<file path="src/rtl/regfile_pkg.sv">
// regfile_pkg: shared types and defaults for regfile_mp.
//   fsm_state_t  : clear-sweep sequencer states
//   PC_RESET_DEF : default PC reset value
//   PC_STEP_DEF  : default PC increment
//   pc_idx()     : register index that aliases the PC
package regfile_pkg;

  typedef enum logic {
    CLEAR,
    RUN
  } fsm_state_t;

  localparam logic [15:0] PC_RESET_DEF = 16'h0100;
  localparam int unsigned PC_STEP_DEF  = 1;

  function automatic int unsigned pc_idx(input int unsigned num_regs);
    return num_regs - 1;
  endfunction

endpackage

</file>
<file path="src/rtl/regfile_clear_seq.sv">
// regfile_clear_seq: post-reset sweep that zeroes the general registers.
//   clk, reset : clock, async active-high reset
//   clr_we     : storage clear strobe (high while sweeping)
//   clr_addr   : storage index being cleared
//   ready      : high once every general register has been cleared
module regfile_clear_seq
  import regfile_pkg::*;
#(
  parameter  int unsigned NUM_REGS = 16,
  localparam int unsigned AW       = $clog2(NUM_REGS)
) (
  input  logic          clk,
  input  logic          reset,
  output logic          clr_we,
  output logic [AW-1:0] clr_addr,
  output logic          ready
);

  localparam logic [AW-1:0] LAST_IDX = AW'(pc_idx(NUM_REGS) - 1);

  fsm_state_t    state;
  logic [AW-1:0] clear_idx;

  always_ff @(posedge clk or posedge reset) begin
    if (reset) begin
      state     <= CLEAR;
      clear_idx <= '0;
      ready     <= 1'b0;
    end else begin
      case (state)
        CLEAR: begin
          clear_idx <= clear_idx + AW'(1);
          if (clear_idx == LAST_IDX) begin
            state <= RUN;
            ready <= 1'b1;
          end
        end
        RUN: begin
        end
        default: state <= CLEAR;
      endcase
    end
  end

  assign clr_we   = (state == CLEAR);
  assign clr_addr = clear_idx;

endmodule

</file>
<file path="src/rtl/regfile_mp.sv">
// regfile_mp: multi-read-port register file with a built-in PC register.
//   clk, reset        : clock, async active-high reset
//   rd_en/rd_sel      : capture NUM_RD registered read ports (packed selects)
//   rd_data           : packed registered read data, one-cycle latency
//   wr_en/wr_addr/... : single write port; index NUM_REGS-1 targets the PC
//   pc_inc, pc        : PC auto-increment and current PC
//   dbg_sel, dbg_data : combinational register view
//   ready             : high once the post-reset clear sweep is done
// Optional: `define REGFILE_BYPASS_EN for write-first reads.
module regfile_mp
  import regfile_pkg::*;
#(
  parameter  int unsigned       DATA_W   = 16,
  parameter  int unsigned       NUM_REGS = 16,
  parameter  int unsigned       NUM_RD   = 2,
  parameter  logic [DATA_W-1:0] PC_RESET = DATA_W'(PC_RESET_DEF),
  parameter  int unsigned       PC_STEP  = PC_STEP_DEF,
  localparam int unsigned       AW       = $clog2(NUM_REGS)
) (
  input  logic                     clk,
  input  logic                     reset,
  input  logic                     rd_en,
  input  logic [NUM_RD*AW-1:0]     rd_sel,
  output logic [NUM_RD*DATA_W-1:0] rd_data,
  input  logic                     wr_en,
  input  logic [AW-1:0]            wr_addr,
  input  logic [DATA_W-1:0]        wr_data,
  input  logic                     pc_inc,
  output logic [DATA_W-1:0]        pc,
  input  logic [AW-1:0]            dbg_sel,
  output logic [DATA_W-1:0]        dbg_data,
  output logic                     ready
);

  localparam logic [AW-1:0] PC_IDX = AW'(pc_idx(NUM_REGS));

  logic              clr_we;
  logic [AW-1:0]     clr_addr;
  logic [DATA_W-1:0] regs [NUM_REGS-1];
  logic [DATA_W-1:0] view [NUM_REGS];
  logic [DATA_W-1:0] pc_plus;
  logic              pc_wr;
  logic [DATA_W-1:0] rd_q [NUM_RD];

  regfile_clear_seq #(
    .NUM_REGS(NUM_REGS)
  ) u_clear_seq (
    .clk     (clk),
    .reset   (reset),
    .clr_we  (clr_we),
    .clr_addr(clr_addr),
    .ready   (ready)
  );

  assign pc_plus = pc + DATA_W'(PC_STEP);
  assign pc_wr   = wr_en && (wr_addr == PC_IDX);

  // clr_we is high exactly while not ready, so it also masks the write port.
  always_ff @(posedge clk) begin
    if (clr_we) begin
      regs[clr_addr] <= '0;
    end else if (wr_en && !pc_wr) begin
      regs[wr_addr] <= wr_data;
    end
  end

  always_ff @(posedge clk or posedge reset) begin
    if (reset) begin
      pc <= PC_RESET;
    end else if (ready) begin
      if (pc_wr) begin
        pc <= wr_data;
      end else if (pc_inc) begin
        pc <= pc_plus;
      end
    end
  end

  // Unified index space: general registers plus the PC at the top index.
  for (genvar g = 0; g < NUM_REGS - 1; g++) begin : g_view
    assign view[g] = regs[g];
  end
  assign view[NUM_REGS-1] = pc;

  assign dbg_data = view[dbg_sel];

  for (genvar g = 0; g < NUM_RD; g++) begin : g_rd
    logic [AW-1:0]     sel;
    logic [DATA_W-1:0] nxt;

    assign sel = rd_sel[g*AW +: AW];

    always_comb begin
      nxt = view[sel];
`ifdef REGFILE_BYPASS_EN
      if (wr_en && (wr_addr == sel)) begin
        nxt = wr_data;
      end else if (pc_inc && (sel == PC_IDX)) begin
        nxt = pc_plus;
      end
`endif
    end

    always_ff @(posedge clk or posedge reset) begin
      if (reset) begin
        rd_q[g] <= '0;
      end else if (ready && rd_en) begin
        rd_q[g] <= nxt;
      end
    end

    assign rd_data[g*DATA_W +: DATA_W] = rd_q[g];
  end

endmodule
</file>
<file path="config.mk">
export PLATFORM = ihp-sg13g2
export DESIGN_NAME = regfile_mp
export DESIGN_NICKNAME = d
export VERILOG_FILES = /design/src/rtl/regfile_pkg.sv /design/src/rtl/regfile_clear_seq.sv /design/src/rtl/regfile_mp.sv
export SDC_FILE = /design/constraint.sdc
export NUM_CORES = 1
export LEC_CHECK = 0
export ABC_CLOCK_PERIOD_IN_PS = 2000
export BUFFER_PORTS_ARGS = -buffer_cell sg13g2_buf_2
export CAP_MARGIN = 25
export CORE_MARGIN = 24
export CORE_UTILIZATION = 40
export DETAILED_ROUTE_END_ITERATION = 8
export SLEW_MARGIN = 20
export SYNTH_ARGS = -nofsm -noshare
export SYNTH_HDL_FRONTEND = slang
export SYNTH_SLANG_ARGS = --single-unit
</file>
<file path="constraint.sdc">
create_clock -name clk -period 2 [get_ports clk]
set_input_delay 0.4 -clock clk [delete_from_list [all_inputs] [get_ports clk]]
set_output_delay 0.4 -clock clk [all_outputs]
set_load 0.005 [all_outputs]
</file>
<file path="ihp-sg13g2_excerpts/config.mk">
# Some lines of ihp-sg13g2/config.mk
# A value set with ?= is a default, which the design's own settings replace.
export DONT_USE_CELLS += \
sg13g2_lgcp_1 \
sg13g2_sighold \
sg13g2_slgcp_1 \
sg13g2_dfrbp_2
export CORE_MARGIN ?= 17.5
export PLACE_DENSITY ?= 0.65
export MIN_ROUTING_LAYER    ?= Metal2
export MAX_ROUTING_LAYER    ?= Metal5
</file>
<file path="ihp-sg13g2_excerpts/tech.lef">
# Some lines of ihp-sg13g2/lef/sg13g2_tech.lef
LAYER Metal2
  TYPE ROUTING ;
  DIRECTION VERTICAL ;
  PITCH 0.48 ;
  WIDTH 0.20 ;
END Metal2
LAYER Metal3
  TYPE ROUTING ;
  DIRECTION HORIZONTAL ;
  PITCH 0.42 ;
  WIDTH 0.20 ;
END Metal3
LAYER Metal4
  TYPE ROUTING ;
  DIRECTION VERTICAL ;
  PITCH 0.48 ;
  WIDTH 0.20 ;
END Metal4
LAYER Metal5
  TYPE ROUTING ;
  DIRECTION HORIZONTAL ;
  PITCH 0.42 ;
  WIDTH 0.20 ;
END Metal5
# Some lines of ihp-sg13g2/lef/sg13g2_stdcell.lef
SITE CoreSite
  CLASS CORE ;
  SIZE 0.48 BY 3.78 ;
END CoreSite
</file>
<file path="ihp-sg13g2_excerpts/setRC.tcl">
# Some lines of ihp-sg13g2/setRC.tcl
# Resistance in kohm and capacitance in pF, per um of wire. Final timing uses extracted values instead.
set_layer_rc -layer Metal2 -resistance 2.53519E-03 -capacitance 1.69121E-04
set_layer_rc -layer Metal3 -resistance 1.54329E-03 -capacitance 1.82832E-04
set_layer_rc -layer Metal4 -resistance 6.31424E-04 -capacitance 1.66454E-04
set_layer_rc -layer Metal5 -resistance 6.84051E-04 -capacitance 8.57431E-05
set_wire_rc -signal -resistance 2.07259E-03 -capacitance 1.73072E-04
set_wire_rc -clock -resistance 2.48603E-03 -capacitance 1.44812E-04
</file>
<file path="ihp-sg13g2_excerpts/cells.lib">
/* An excerpt, not the whole library; the values are those that the flow read. Cells: for some kinds
   of gate, the type with the most total area after synthesis of the first run. Some cells of the
   worst setup path after layout of the first run are included. Some of that path's arcs have their
   delay table, in full. Where several tables fit an arc's edges, the slowest sets its delay; tables
   that set no delay on this path are left out. The other tables are samples, cut to their first
   index points. Other cells, attributes and tables are omitted. */
/* ihp-sg13g2/lib/sg13g2_stdcell_typ_1p20V_25C.lib */
library (sg13g2_stdcell_typ_1p20V_25C) {
  delay_model : table_lookup;
  capacitive_load_unit (1,pf);
  leakage_power_unit : "1pW";
  time_unit : "1ns";
  voltage_unit : "1V";
  input_threshold_pct_fall : 50;
  input_threshold_pct_rise : 50;
  nom_temperature : 25;
  nom_voltage : 1.2;
  output_threshold_pct_fall : 50;
  output_threshold_pct_rise : 50;
  slew_lower_threshold_pct_fall : 20;
  slew_lower_threshold_pct_rise : 20;
  slew_upper_threshold_pct_fall : 80;
  slew_upper_threshold_pct_rise : 80;
  operating_conditions (sg13g2_stdcell_typ_1p20V_25C) {
    process : 1;
    temperature : 25;
    voltage : 1.2;
  }
  lu_table_template (TIMING_DELAY_7x7ds1) {
    variable_1 : input_net_transition;
    variable_2 : total_output_net_capacitance;
  }
  power_lut_template (passive_POWER_7x1ds1) {
    variable_1 : input_transition_time;
  }
  cell (sg13g2_a22oi_1) {
    area : 10.8486;
    cell_leakage_power : 138.865;
    pin (Y) {
      direction : "output";
      function : "!((A1*A2)+(B1*B2))";
      max_capacitance : 0.3;
    }
    pin (A1) {
      direction : "input";
      capacitance : 0.00310361;
    }
    pin (A2) {
      direction : "input";
      capacitance : 0.00309569;
    }
    pin (B1) {
      direction : "input";
      capacitance : 0.00303787;
    }
    pin (B2) {
      direction : "input";
      capacitance : 0.00301539;
    }
  }
  cell (sg13g2_buf_2) {
    area : 9.072;
    pin (X) {
      direction : "output";
      function : "A";
      max_capacitance : 0.6;
      timing () {
        related_pin : "A";
        timing_sense : positive_unate;
        timing_type : combinational;
        cell_fall (TIMING_DELAY_7x7ds1) {
          index_1 ("0.0186, 0.0966, 0.174, 0.3294, 0.6408, 1.263, 2.5074");
          index_2 ("0.001, 0.0468, 0.078, 0.1296, 0.216, 0.36, 0.6");
          values ( \
            "0.0610477, 0.122568, 0.157706, 0.215185, 0.311077, 0.470558, 0.736255", \
            "0.0973287, 0.160149, 0.195372, 0.252816, 0.348678, 0.508213, 0.773823", \
            "0.121182, 0.185907, 0.221283, 0.278717, 0.374545, 0.533945, 0.799671", \
            "0.154834, 0.224317, 0.259635, 0.317004, 0.4127, 0.572011, 0.837483", \
            "0.200369, 0.278554, 0.314848, 0.371552, 0.466412, 0.625818, 0.890958", \
            "0.25536, 0.348347, 0.386094, 0.442896, 0.537948, 0.696205, 0.961124", \
            "0.323575, 0.436744, 0.478766, 0.539276, 0.635419, 0.794093, 1.05872" \
          );
        }
      }
    }
    pin (A) {
      direction : "input";
      capacitance : 0.00261926;
    }
  }
  cell (sg13g2_dfrbpq_1) {
    area : 48.9888;
    cell_leakage_power : 510.516;
    pin (Q) {
      direction : "output";
      function : "IQ";
      max_capacitance : 0.3;
    }
    pin (CLK) {
      direction : "input";
      capacitance : 0.00276968;
      internal_power () {
        rise_power (passive_POWER_7x1ds1) {
          index_1 ("0.0186, 0.0966");
          values ( \
            "0.0110468, 0.0106605" \
          );
        }
      }
    }
    pin (D) {
      direction : "input";
      capacitance : 0.00141962;
    }
    pin (RESET_B) {
      direction : "input";
      capacitance : 0.00508666;
    }
    ff (IQ,IQN) {
      clear : "RESET_B'";
      clocked_on : "CLK";
      next_state : "D";
    }
  }
  cell (sg13g2_mux2_1) {
    area : 18.144;
    cell_leakage_power : 246.339;
    pin (X) {
      direction : "output";
      function : "(!S*A0)+(S*A1)";
      max_capacitance : 0.3;
    }
    pin (A0) {
      direction : "input";
      capacitance : 0.00278055;
    }
    pin (A1) {
      direction : "input";
      capacitance : 0.00288461;
    }
    pin (S) {
      direction : "input";
      capacitance : 0.00505031;
    }
  }
  cell (sg13g2_mux4_1) {
    area : 38.1024;
    pin (X) {
      direction : "output";
      function : "(A0*(!S0*!S1))+(A1*(S0*!S1))+(A2*(!S0*S1))+(A3*(S0*S1))";
      max_capacitance : 0.3;
      timing () {
        related_pin : "S0";
        timing_sense : negative_unate;
        timing_type : combinational;
        when : "(A2 * !A3 * S1)";
        cell_fall (TIMING_DELAY_7x7ds1) {
          index_1 ("0.0186, 0.0966, 0.174, 0.3294, 0.6408, 1.263, 2.5074");
          index_2 ("0.001, 0.0234, 0.039, 0.0648, 0.108, 0.18, 0.3");
          values ( \
            "0.194835, 0.275779, 0.316005, 0.376246, 0.473544, 0.633285, 0.898353", \
            "0.234428, 0.315231, 0.355565, 0.416041, 0.513167, 0.672991, 0.938279", \
            "0.259685, 0.3404, 0.380296, 0.440952, 0.538142, 0.697789, 0.963171", \
            "0.296848, 0.377372, 0.417106, 0.477745, 0.574825, 0.734406, 0.999884", \
            "0.352369, 0.433161, 0.472763, 0.533236, 0.630368, 0.789764, 1.05485", \
            "0.432988, 0.514317, 0.554269, 0.61458, 0.711835, 0.871289, 1.13639", \
            "0.545097, 0.628162, 0.66899, 0.729649, 0.827378, 0.987331, 1.25271" \
          );
        }
      }
    }
    pin (A0) {
      direction : "input";
      capacitance : 0.0027824;
    }
    pin (A1) {
      direction : "input";
      capacitance : 0.00275974;
    }
    pin (A2) {
      direction : "input";
      capacitance : 0.00278105;
    }
    pin (A3) {
      direction : "input";
      capacitance : 0.00284281;
    }
    pin (S0) {
      direction : "input";
      capacitance : 0.00824878;
    }
    pin (S1) {
      direction : "input";
      capacitance : 0.00501805;
    }
  }
  cell (sg13g2_nand2b_1) {
    area : 9.072;
    cell_leakage_power : 128.618;
    pin (Y) {
      direction : "output";
      function : "!(!A_N*B)";
      max_capacitance : 0.3;
    }
    pin (A_N) {
      direction : "input";
      capacitance : 0.00224218;
    }
    pin (B) {
      direction : "input";
      capacitance : 0.00302537;
    }
  }
  cell (sg13g2_o21ai_1) {
    area : 9.072;
    cell_leakage_power : 126.64;
    pin (Y) {
      direction : "output";
      function : "!((A1+A2)*B1)";
      max_capacitance : 0.3;
    }
    pin (A1) {
      direction : "input";
      capacitance : 0.00337155;
    }
    pin (A2) {
      direction : "input";
      capacitance : 0.0033406;
    }
    pin (B1) {
      direction : "input";
      capacitance : 0.00320963;
    }
  }
}
</file>
# [After elaboration in Yosys (flattened, before gate mapping)]
# Memory sizes are Yosys's and may differ from the RTL's.
# Cells that the tools add are included.
[word_totals] input_bits=37 mem_bits_rw=240 wordCells=46 ff_bits=54 mem_count=1
[memory_table] memory="regs" depth=15 word_bits=16 read_ports=15 rd_ports_with_merged_regs=0 write_ports=1 line_no="regfile_mp.sv:39" text="logic [DATA_W-1:0] regs [NUM_REGS-1];"
[classes] addsub=2 order_cmp=3 reduce_logical=8 bitwise_logic=4 muxes=20 eq_ne=2
[op_table] op="16-bit binary-select mux with 4-bit select" n=3
[op_table] op="16-bit two-way mux" n=9
[op_table] op="16-bit by 1-bit adder with 16-bit output, second input constant" n=1
[op_table] op="16-bit OR reduction" n=1
[op_table] op="5-bit greater-or-equal comparator, second input constant" n=3
[op_table] op="4-bit inverter with 5-bit output" n=3
[op_table] op="4-bit == test, second input constant" n=2
[op_table] op="1-bit two-way mux" n=7
[op_table] op="4-bit by 1-bit adder with 4-bit output, second input constant" n=1
[op_table] op="4-bit two-way mux" n=1
[op_table] op="2-bit AND reduction" n=2
[op_table] op="1-bit logical AND" n=3
[op_table] op="2-bit nonzero test" n=1
[op_table] op="1-bit zero test" n=1
[op_table] op="1-bit inverter" n=1

# [Longest topological paths before layout]
# Gate-level depths: netlist of the first run.
[logic_depth] word_depth=9 ltp_mapped=10 ltp_nobuf=5

# [Hierarchy]
# From an unflattened synthesis of the first run, not the netlist that was laid out.
[unflattened] cells_unflattened=2160 hier_area_um2=34166.6
[modules_own_cells] mod="regfile_mp" cells_each=2140 instances=1 seq_area_each_um2=14108.8 area_per_inst_um2=33736.6
[modules_own_cells] mod="regfile_clear_seq" cells_each=20 instances=1 seq_area_each_um2=293.9 area_per_inst_um2=430.0

# [Least setup slack after synthesis of the first run]
# No wires, ideal clock.
[synth_timing] path_type="input to output" start="in dbg_sel[2]" end="out dbg_data[0]" setup_slack_ns=0.294 path_buffers=3 stages=5 arrival_ns=1.306 cell_sequence="buf_1 -> buf_2 -> buf_2 -> mux4_1 -> mux4_1"
[synth_between] elab_chain_cells=4
[synth_lines] element="from (decl)" line_no="regfile_mp.sv:30" text="input logic [AW-1:0] dbg_sel,"
[synth_lines] element="4-bit inverter with 5-bit output (implied by the code)" line_no="regfile_mp.sv:85" text="assign dbg_data = view[dbg_sel];"
[synth_lines] element="16-bit binary-select mux with 4-bit select" line_no="regfile_mp.sv:85"
[synth_lines] element="16-bit two-way mux (implied by the code) (2 in series)" line_no="regfile_mp.sv:85"
[synth_lines] element="to (decl)" line_no="regfile_mp.sv:31" text="output logic [DATA_W-1:0] dbg_data,"
# Every way passes these cells. The select of a mux whose other input is x is not followed.

# [Final worst setup path of the first run]
[layout_timing] start="in dbg_sel[2]" end="out dbg_data[14]"
# The elaborated chain is that of the path after synthesis.

# [Cells and area after synthesis of the first run, for the excerpt's cell types]
[synth_cell_usage] cell_type="dfrbpq_1" n=294 total_area_um2=14402.7
[synth_cell_usage] cell_type="mux2_1" n=243 total_area_um2=4409.0
[synth_cell_usage] cell_type="mux4_1" n=80 total_area_um2=3048.2
[synth_cell_usage] cell_type="nand2b_1" n=266 total_area_um2=2413.2
[synth_cell_usage] cell_type="o21ai_1" n=220 total_area_um2=1995.8
[synth_cell_usage] cell_type="a22oi_1" n=107 total_area_um2=1160.8
[synth_cell_usage] cell_type="buf_2" n=36 total_area_um2=326.6
[synth_cell_usage] cell_type="types not in the excerpt (31)" n=600 total_area_um2=5885.9
[synth_cell_usage] cell_type="total" n=1846 total_area_um2=33642.2

# [Worst setup path after layout of the first run, arc by arc]
# Loads are pin plus wire capacitance. Wire resistance can move a delay away from a plain table lookup.
[layout_launch] path_type="input to output" input_arrival_ns=0.4000
[layout_path_arcs] cell_type="buf_2" pins="A->X" edges="rise->rise" wire_delay_in_ns=0.0001 in_slew_ns=0.0001 fanout=8 load_cap_pF=0.1293 cell_delay_ns=0.2258
[layout_path_arcs] cell_type="buf_2" pins="A->X" edges="rise->rise" wire_delay_in_ns=0.0091 in_slew_ns=0.2690 fanout=5 load_cap_pF=0.0582 cell_delay_ns=0.2300
[layout_path_arcs] cell_type="mux4_1" pins="S0->X" edges="rise->fall" wire_delay_in_ns=0.0007 in_slew_ns=0.1267 fanout=1 load_cap_pF=0.0054 cell_delay_ns=0.2600
[layout_path_arcs] cell_type="mux4_1" pins="A2->X" edges="fall->fall" wire_delay_in_ns=0.0001 in_slew_ns=0.0452 fanout=1 load_cap_pF=0.0291 cell_delay_ns=0.2758
[layout_path_arcs] cell_type="buf_2" pins="A->X" edges="fall->fall" wire_delay_in_ns=0.0012 in_slew_ns=0.1167 fanout=1 load_cap_pF=0.0091 cell_delay_ns=0.1146
[layout_path_end] arrival_ns=1.5175 t_required_ns=1.6000 setup_slack_ns=0.0825

==> results of run 1 <==
placed cells by master, fill, tap and decap left out, types with 2 or more instances in the layout:
cell type,n
and2_1,27
and4_1,3
buf_16,51
nand2_2,2
dfrbpq_1,294
tiehi,240
nand2_1,121
inv_1,15
nand3b_1,4
nor2b_1,7
o21ai_1,220
or4_1,2
nand4_1,37
xnor2_1,4
nand3_1,139
a22oi_1,107
nor3_1,3
buf_2,150
nand2b_1,266
a221oi_1,3
mux4_1,80
a21o_1,3
buf_4,19
mux2_1,243
and3_1,2
buf_8,20
nor2_1,16
buf_1,206
nor2b_2,2
a21oi_1,7
critical path, delay by kind of cell:
| family | cells | cell delay (ns) |
|---|---|---|
| buffers and inverters | 3 | 0.57 |
| multiplexers | 2 | 0.54 |
flip-flops by register name, summed over array words and instances, names as in the netlist:
signal                flops
regs                    240
rd_data                  32
pc                       16
u_clear_seq.clr_addr      4
u_clear_seq.ready         1
u_clear_seq.state         1
Yosys cell counts:
library cell and number:
a221oi_1 3, nor3_2 1, nor2b_1 7, or2_1 1, a22oi_1 107, nor2_2 1
or4_1 2, a21oi_1 7, a21o_1 3, nand4_1 37, mux4_1 80, buf_8 25
nor2_1 16, nand3_1 139, or3_1 1, mux2_2 1, a21o_2 1, o21ai_1 220
tiehi 1, xnor2_1 4, and4_1 3, buf_16 8, buf_4 24, nor3_1 3
inv_1 15, and2_1 27, buf_1 137, nor2b_2 2, nand2_1 121, nand3b_1 4
buf_2 36, dfrbpq_1 294, nand2b_1 266, mux2_1 243, and3_1 2, nand2_2 2
nor4_1 1, nand2b_2 1
metal layers:
| layer | part of all wire, % | GRT usage, % |
|---|---|---|
| Metal2 | 44 | 22.38 |
| Metal3 | 49 | 17.40 |
| Metal4 | 6.0 | 0.4747 |
| Metal5 | 0.56 | 0.06927 |
worst max-delay path by stage:
stage	start	to	slack (ns)	depth (start not counted)
finish	dbg_sel[2]	dbg_data[14]	0.08	5
global route	dbg_sel[2]	dbg_data[14]	0.03	5
CTS	dbg_sel[2]	dbg_data[14]	0.07	5
detailed placement	dbg_sel[2]	dbg_data[10]	0.09	5
global placement	dbg_sel[2]	dbg_data[14]	0.09	5
floorplan	dbg_sel[2]	dbg_data[0]	0.29	5
per-stage QoR:
step | util [%] | worst slack [ns] | power (mW)
final | 46.44 | 0.08250 | 17.56
after CTS | 46.44 | 0.07491 | 17.52
after global routing | 46.44 | 0.03448 | 18.05
after floorplan | - | 0.2944 | 11.06
after detailed placement | 43.77 | 0.08753 | 12.14
after global placement | 43.77 | 0.08673 | 12.08
power breakdown:
part / switching (mW) / internal, mW
Clock: 1.86 / 3.57
Sequential: 0.683 / 8.90
Combinational: 1.25 / 1.29
Total: 3.79 / 13.8
cell families after synthesis:
logic type	Yosys count	share of synthesized area (%)
buffers and inverters	245	8.036
DFF	294	42.81
other	1	0.02157
and+or+nand+nor	637	16.88
xor gates and xnor gates	4	0.1726
muxes	324	22.23
AOI/OAI and AO/OA	341	9.858
cell type report:
class | instances | area [µm²] | share of cell area [%]
multi-input combinational | 1306 | 16530 | 42.74
tie | 240 | 1742 | 4.503
timing repair buffer | 397 | 3694 | 9.550
clock inverter | 1 | 7.258 | 0.01876
inverter | 15 | 81.65 | 0.2111
clock buffer | 49 | 2223 | 5.746
sequential | 294 | 14400 | 37.23
==> flow_metrics.env, run 1 <==
export IMPL_slew_violations=0
export IMPL_cts_tree="done"
export IMPL_root_buffer="buf_16"
export IMPL_syn_to_final_growth_pct=14.97
export IMPL_max_freq_mhz=521.5
export IMPL_drt_iter0_markers=1174
export IMPL_rsz0062_at_grt="false"
export IMPL_gr_total_overflow=0
export IMPL_dr_wl_metal4_um=5349
export IMPL_critPathMostFrequentCell="buf_2"
export IMPL_crit_fanout=8
export IMPL_maxCapViolCount=0
export IMPL_io_pins=102
export IMPL_synthCells=1846
export IMPL_vias=15838
export IMPL_finalInstanceArea_um2=38680
export IMPL_post_place_cells=2252
export IMPL_critical_path_slowest_cell="mux4_1"
export IMPL_drc=0
export IMPL_routed_wl_metal3_um=43350
export IMPL_synth_cell_types=38
export IMPL_fin_cells=2302
export IMPL_synth_area_um2=33650
export IMPL_cts_resized=0
export IMPL_peakVddDrop_uv=12600
export IMPL_wl_um=88470
export IMPL_cts_max_level=3
export IMPL_clk_path_buf_depth=3
export IMPL_avgSynthCellArea_um2=18.23
export IMPL_timing_rr_end="regs[3][11]"
export IMPL_dr_pass1_iters=5
export IMPL_start_util_pct=40.40
export IMPL_fin_setup_tns_ns=0
export IMPL_r2r_start="u_clear_seq.state"
export IMPL_viasPerCell=6.880
export IMPL_status="finished clean"
export IMPL_path_class="in -> out"
export IMPL_regToRegSetupSlack_ns=0.38
export IMPL_critical_path_arrival_ns=1.52
export IMPL_min_to="rd_data[22]"
export IMPL_min_period_ns=1.917
export IMPL_hold_depth=2
export IMPL_grt_max_degree=9
export IMPL_hold_viol=0
export IMPL_ys_seq_elements=294
export IMPL_drv_fanout=0
export IMPL_clk_pin_slew_ns=0.02
export IMPL_dieWidth_um=338.0
export IMPL_worstSetupEndpointType="output pin"
export IMPL_rows=76
export IMPL_yosysSeqAreaShare_pct=42.81
export IMPL_hold_ws_ns=0.3027
export IMPL_die_h_um=338.0
export IMPL_reg2regPathDepth=7
export IMPL_dieArea_um2=114300
export IMPL_ys_top_cells_by_area="dfrbpq_1 43%, mux2_1 13%, mux4_1 9.1%"
export IMPL_clock_sinks=294
export IMPL_taps=0
export IMPL_drive_above_1_share_pct=10.86
export IMPL_antenna_found_initial=0
export IMPL_cts_buffers=46
export IMPL_io_buffer_count=101
export IMPL_yosys_area_top_type="dfrbpq_1"
export IMPL_max_stage_delay_ns=0.28
export IMPL_fill_cells=4794
export IMPL_worst_pin_slew_ns=0.3793
export IMPL_timing_slew_headroom_pct=84.87
export IMPL_hp_class="reg -> reg"
export IMPL_finalSetupViolCount=0
export IMPL_dpl_hpwl_um=70430
export IMPL_gp_congestion=0.5218
export IMPL_post_drt_wl_per_cell_um=38.43
export IMPL_yosys_warnings=1
export IMPL_antenna_cells=0
export IMPL_crit_chain="buf_2 -> buf_2 -> mux4_1 -> mux4_1 -> buf_2"
export IMPL_finalCritPeriodShare_pct=95.87
export IMPL_total_leakage_power_nw=3038
export IMPL_hold_buffers=0
export IMPL_cp_start_kind="input pin"
export IMPL_grt_pass1_wl_um=127700
export IMPL_core_um2=83290
export IMPL_synth_top_area_share_pct=42.81
export IMPL_fin_skew_ns=0.005260
export IMPL_drt_metal2_wl_um=39280
export IMPL_postPlaceCellArea_um2=36450
export IMPL_powerDensity_nw_per_um2=454.0
export IMPL_grtUsageTotal_pct=9.964
export IMPL_grt_pass1_vias=15393
export IMPL_post_cts_setup_buffer_count=0
export IMPL_worstPathRequired_ns=1.60
export IMPL_clock_latency_ns=0.27
export IMPL_hp_start="rd_data[22]"
export IMPL_nets=2337
export IMPL_ant_nets=0
(Power assumes the default switching activity.)
==> run 2, diff against run 1 <==
Settings changed: PLACE_DENSITY_LB_ADDON set to 0.15.
==> run 2 against run 1 <==
Net effect:
- critical path depth rose by 1
- sequential share of layout area barely moved
- final area fell by 0.12%
- hold slack got worse by 0.0012 ns
- power barely moved
- non-clock buffer count fell by 12
- clock power rose by 0.7%
- count of clock-buffer cells in the layout did not move
- via count fell by 2.8%
- worst setup slack got worse by 0.020 ns
- critical endpoint is now dbg_data[3]
- largest power group unchanged
==> flow_metrics.env, run 2 (same netlist as run 1, synthesis figures left out) <==
export IMPL_status="finished clean"
export IMPL_grt_max_degree=9
export IMPL_hold_buffers=0
export IMPL_slew_violations=0
export IMPL_cp_start_kind="input pin"
export IMPL_fin_skew_ns=0.008701
export IMPL_fill_cells=4776
export IMPL_power_net_switching_mw=3.803
export IMPL_clock_latency_ns=0.28
export IMPL_core_um2=83290
export IMPL_routed_wl_metal3_um=44900
export IMPL_crit_fanout=8
export IMPL_die_h_um=338.0
export IMPL_p_int_mw=13.77
export IMPL_dp_slack_ns=0.05153
export IMPL_critical_path_slowest_cell="mux4_1"
export IMPL_worst_pin_slew_ns=0.5636
export IMPL_io_pins=102
export IMPL_ant_nets=0
export IMPL_maxCapViolCount=0
export IMPL_nets=2325
export IMPL_grt_pass1_vias=15495
export IMPL_worstSetupEndpointType="output pin"
export IMPL_clk_path_buf_depth=3
export IMPL_max_freq_mhz=516.2
export IMPL_pwr_share_seq_pct=54.3
export IMPL_worstPathRequired_ns=1.60
export IMPL_grtUsageTotal_pct=10.36
export IMPL_syn_to_final_growth_pct=14.83
export IMPL_finalCritPeriodShare_pct=96.86
export IMPL_antenna_found_initial=0
export IMPL_postPlaceCellArea_um2=36410
export IMPL_cts_tree="done"
export IMPL_io_buffer_count=101
export IMPL_dieArea_um2=114300
export IMPL_most_common_layout_cells="294 x dfrbpq_1, 266 x nand2b_1, 243 x mux2_1"
export IMPL_taps=0
export IMPL_dieWidth_um=338.0
export IMPL_p_comb_share_pct=14.5
export IMPL_clock_sinks=294
export IMPL_vias=15401
export IMPL_viasPerCell=6.725
export IMPL_layout_setup_ws_ns=0.06288
export IMPL_dpl_hpwl_um=71600
export IMPL_wl_um=91720
export IMPL_crit_chain="buf_2 -> buf_4 -> buf_4 -> mux4_1 -> mux4_1 -> buf_2"
export IMPL_post_drt_wl_per_cell_um=40.05
export IMPL_gr_total_overflow=0
export IMPL_hp_class="reg -> reg"
export IMPL_p_clk_share_pct=31.1
export IMPL_root_buffer="buf_16"
export IMPL_finalInstanceArea_um2=38640
export IMPL_dr_wl_metal4_um=3351
export IMPL_rsz0062_at_grt="false"
export IMPL_dr_pass1_iters=5
export IMPL_largest_reg_flops=240
export IMPL_cts_buffers=46
export IMPL_fin_setup_tns_ns=0
export IMPL_min_period_ns=1.937
export IMPL_critical_path_arrival_ns=1.54
export IMPL_regMostFlops="regs"
export IMPL_total_leakage_power_nw=3040
export IMPL_cts_resized=0
export IMPL_gp_congestion=0.4939
export IMPL_drc=0
export IMPL_hold_viol=0
export IMPL_hold_ws_ns=0.3015
export IMPL_drt_iter0_markers=1162
export IMPL_layout_cells_most_common="dfrbpq_1"
export IMPL_finalSetupViolCount=0
export IMPL_start_util_pct=40.40
export IMPL_path_class="in -> out"
export IMPL_rows=76
export IMPL_clk_pin_slew_ns=0.02
export IMPL_peakVddDrop_uv=8918
export IMPL_post_cts_setup_buffer_count=0
export IMPL_drv_fanout=0
export IMPL_cts_max_level=3
export IMPL_powerDensity_nw_per_um2=454.8
export IMPL_grt_pass1_wl_um=130700
export IMPL_swShare_pct=21.64
export IMPL_max_stage_delay_ns=0.25
export IMPL_drt_metal2_wl_um=43430
export IMPL_drive_above_1_share_pct=11.27
export IMPL_timing_slew_headroom_pct=77.52
export IMPL_antenna_cells=0
run 2: routing by layer:
layer | GRT usage, % | vias up | share of wire, %
Metal1 | - | 7550 | -
Metal2 | 23.45 | 7368 | 47
Metal3 | 18.25 | 469 | 49
Metal4 | 0.2093 | 14 | 3.7
Metal5 | 0 | - | 0.055
run 2: area by class of cell:
type | instances | area (µm²) | area share [%]
Clock buffer | 49 | 2223 | 5.753
Clock inverter | 1 | 7.258 | 0.01878
Inverter | 15 | 81.65 | 0.2113
Multi-Input combinational cell | 1306 | 16530 | 42.79
Sequential cell | 294 | 14400 | 37.28
Tie cell | 240 | 1742 | 4.508
Timing Repair Buffer | 385 | 3649 | 9.444
run 2: final timing paths:
| kind | from | endpoint | slack [ns] | cells after the start |
|---|---|---|---|---|
| max in group asynchronous | reset | rd_data[7] | 1.05 | 4 |
| hold / removal | rd_data[27] | rd_data[27] | 0.30 | 2 |
| setup / recovery | dbg_sel[2] | dbg_data[3] | 0.06 | 6 |
| min in group asynchronous | reset | rd_data[14] | 0.45 | 2 |
| hold reg to reg | rd_data[27] | rd_data[27] | 0.30 | 2 |
| setup reg to reg | u_clear_seq.state | regs[1][6] | 0.36 | 7 |
run 2: worst max-delay path: cells and delay by family:
family | cells | cell delay (ns)
buffers and inverters | 4 | 0.66
muxes | 2 | 0.47
run 2: power by group through the flow:
stage	clock network, mW	logic [mW]	registers (mW)
2_1_floorplan	0	1.83	9.23
3_3_place_gp	0	2.49	9.61
3_5_place_dp	0	2.52	9.60
4_1_cts	5.48	2.54	9.55
5_1_grt	5.69	2.79	9.63
6_report	5.47	2.55	9.55
run 2: metrics by stage:
stage / total power, mW / cells / utilization (%)
after floorplan: 11.06 / 2085 / -
after global placement: 12.10 / 2240 / 43.71
after detailed placement: 12.13 / 2240 / 43.71
after CTS: 17.57 / 2290 / 46.39
after global routing: 18.12 / 2290 / 46.39
final: 17.57 / 2290 / 46.39
==> run 3, diff against run 2 <==
Settings changed: REMOVE_ABC_BUFFERS set to 1, SLEW_MARGIN 20 to unset.
==> run 3 against run 2 <==
Net effect:
- cell count is 0.57% lower
- clock power barely moved
- highest routed layer unchanged
- via count fell by 0.13%
- sequential power down 0.4%
- die area is the same
- routed wire length down 2.8%
- largest cell class unchanged
- worst setup slack better by 0.024 ns
- sequential cell count is the same
- final area down 0.47%
- non-clock buffer count is 13 lower
- clock skew fell by 0.0020 ns
- core utilization down 0.22 points
==> flow_metrics.env, run 3 (same netlist as run 1, synthesis figures left out) <==
export IMPL_finalSetupViolCount=0
export IMPL_cts_buffers=46
export IMPL_hp_start="rd_data[9]"
export IMPL_hold_buffers=0
export IMPL_clock_sinks=294
export IMPL_nets=2312
export IMPL_hp_class="reg -> reg"
export IMPL_drive_above_1_share_pct=11.37
export IMPL_root_buffer="buf_16"
export IMPL_grt_pass1_wl_um=128300
export IMPL_dieWidth_um=338.0
export IMPL_layout_cells_most_common="dfrbpq_1"
export IMPL_largest_reg_flops=240
export IMPL_cts_tree="done"
export IMPL_grtUsageTotal_pct=10.10
export IMPL_dr_pass1_iters=5
export IMPL_drv_fanout=0
export IMPL_max_freq_mhz=522.7
export IMPL_grt_pass1_vias=15482
export IMPL_antenna_cells=0
export IMPL_hold_ws_ns=0.3006
export IMPL_min_period_ns=1.913
export IMPL_viasPerCell=6.755
export IMPL_cts_resized=1
export IMPL_post_cts_setup_buffer_count=0
export IMPL_dieArea_um2=114300
export IMPL_slew_violations=0
export IMPL_clk_path_buf_depth=3
export IMPL_rsz0062_at_grt="false"
export IMPL_worst_pin_slew_ns=0.6782
export IMPL_postPlaceCellArea_um2=36220
export IMPL_min_to="rd_data[9]"
export IMPL_status="finished clean"
export IMPL_critical_path_arrival_ns=1.51
export IMPL_gp_congestion=0.4946
export IMPL_total_leakage_power_nw=3033
export IMPL_worstPathRequired_ns=1.60
export IMPL_cts_max_level=3
export IMPL_most_common_layout_cells="294 x dfrbpq_1, 266 x nand2b_1, 243 x mux2_1"
export IMPL_peakVddDrop_uv=12870
export IMPL_path_class="in -> out"
export IMPL_clock_latency_ns=0.28
export IMPL_regToRegSetupSlack_ns=0.40
export IMPL_rows=76
export IMPL_io_buffer_count=101
export IMPL_hold_viol=0
export IMPL_core_um2=83290
export IMPL_antenna_found_initial=0
export IMPL_cp_start_kind="input pin"
export IMPL_ant_nets=0
export IMPL_syn_to_final_growth_pct=14.29
export IMPL_wl_um=89200
export IMPL_taps=0
export IMPL_maxCapViolCount=0
export IMPL_die_h_um=338.0
export IMPL_powerDensity_nw_per_um2=453.1
export IMPL_gr_total_overflow=0
export IMPL_fin_setup_tns_ns=0
export IMPL_regMostFlops="regs"
export IMPL_clk_pin_slew_ns=0.03
export IMPL_start_util_pct=40.40
export IMPL_vias=15381
export IMPL_finalCritPeriodShare_pct=95.66
export IMPL_post_drt_wl_per_cell_um=39.17
export IMPL_r2r_start="u_clear_seq.state"
export IMPL_drc=0
export IMPL_reg2regPathDepth=7
export IMPL_fin_skew_ns=0.006705
export IMPL_grt_max_degree=9
export IMPL_crit_fanout=8
export IMPL_worstSetupEndpointType="output pin"
export IMPL_startpoint="dbg_sel[0]"
export IMPL_io_pins=102
export IMPL_drt_iter0_markers=1055
export IMPL_finalInstanceArea_um2=38450
export IMPL_timing_rr_end="regs[9][5]"
export IMPL_timing_slew_headroom_pct=72.95
export IMPL_dpl_hpwl_um=67720
export IMPL_hold_depth=2
## run 3: cell type report
| class | instances | area [µm²] |
|---|---|---|
| Clock buffer | 49 | 2223 |
| Clock inverter | 1 | 7.258 |
| Fill cell | 4860 | 44830 |
| Inverter | 15 | 81.65 |
| Multi-Input combinational cell | 1306 | 16530 |
| Sequential cell | 294 | 14400 |
| Tie cell | 240 | 1742 |
| Timing Repair Buffer | 372 | 3466 |
## run 3: per-layer routing
metal	part of all wire, %	wire, µm	vias to the layer above	track usage, %
Metal1	-	-	7531	-
Metal2	48	43040	7334	23.09
Metal3	48	42470	507	17.51
Metal4	4.1	3652	9	0.3476
Metal5	0.043	38	-	0
## run 3: metrics by stage
step	std cells	total power, mW	setup WS [ns]	util (%)
floorplan	1855	10.76	0.1120	-
global placement	2226	11.98	0.1032	43.48
detailed placement	2227	12.01	-0.05169	43.48
CTS	2277	17.44	0.05771	46.16
global route	2277	17.98	0.01195	46.17
finish	2277	17.42	0.08680	46.17
## run 3: worst max-delay path: stages
cell	delay, ns
buf_2	0.17
buf_8	0.13
buf_2	0.15
buf_2	0.13
buf_8	0.09
mux4_1	0.14
mux4_1	0.20
buf_2	0.10
## run 3: where the power goes
part	internal (mW)	total, mW	switching, mW
Clock	3.57	5.44	1.88
Sequential	8.90	9.51	0.612
Combinational	1.28	2.46	1.19
## run 3: worst max-delay path by stage
| stage | endpoint | slack (ns) | cells past startpoint |
|---|---|---|---|
| after floorplan | pc[0] | 0.11 | 5 |
| after global placement | regs[9][10] | 0.10 | 7 |
| after detailed placement | dbg_data[9] | -0.05 | 7 |
| after CTS | dbg_data[9] | 0.06 | 7 |
| after global routing | dbg_data[10] | 0.01 | 8 |
| final | dbg_data[10] | 0.09 | 8 |
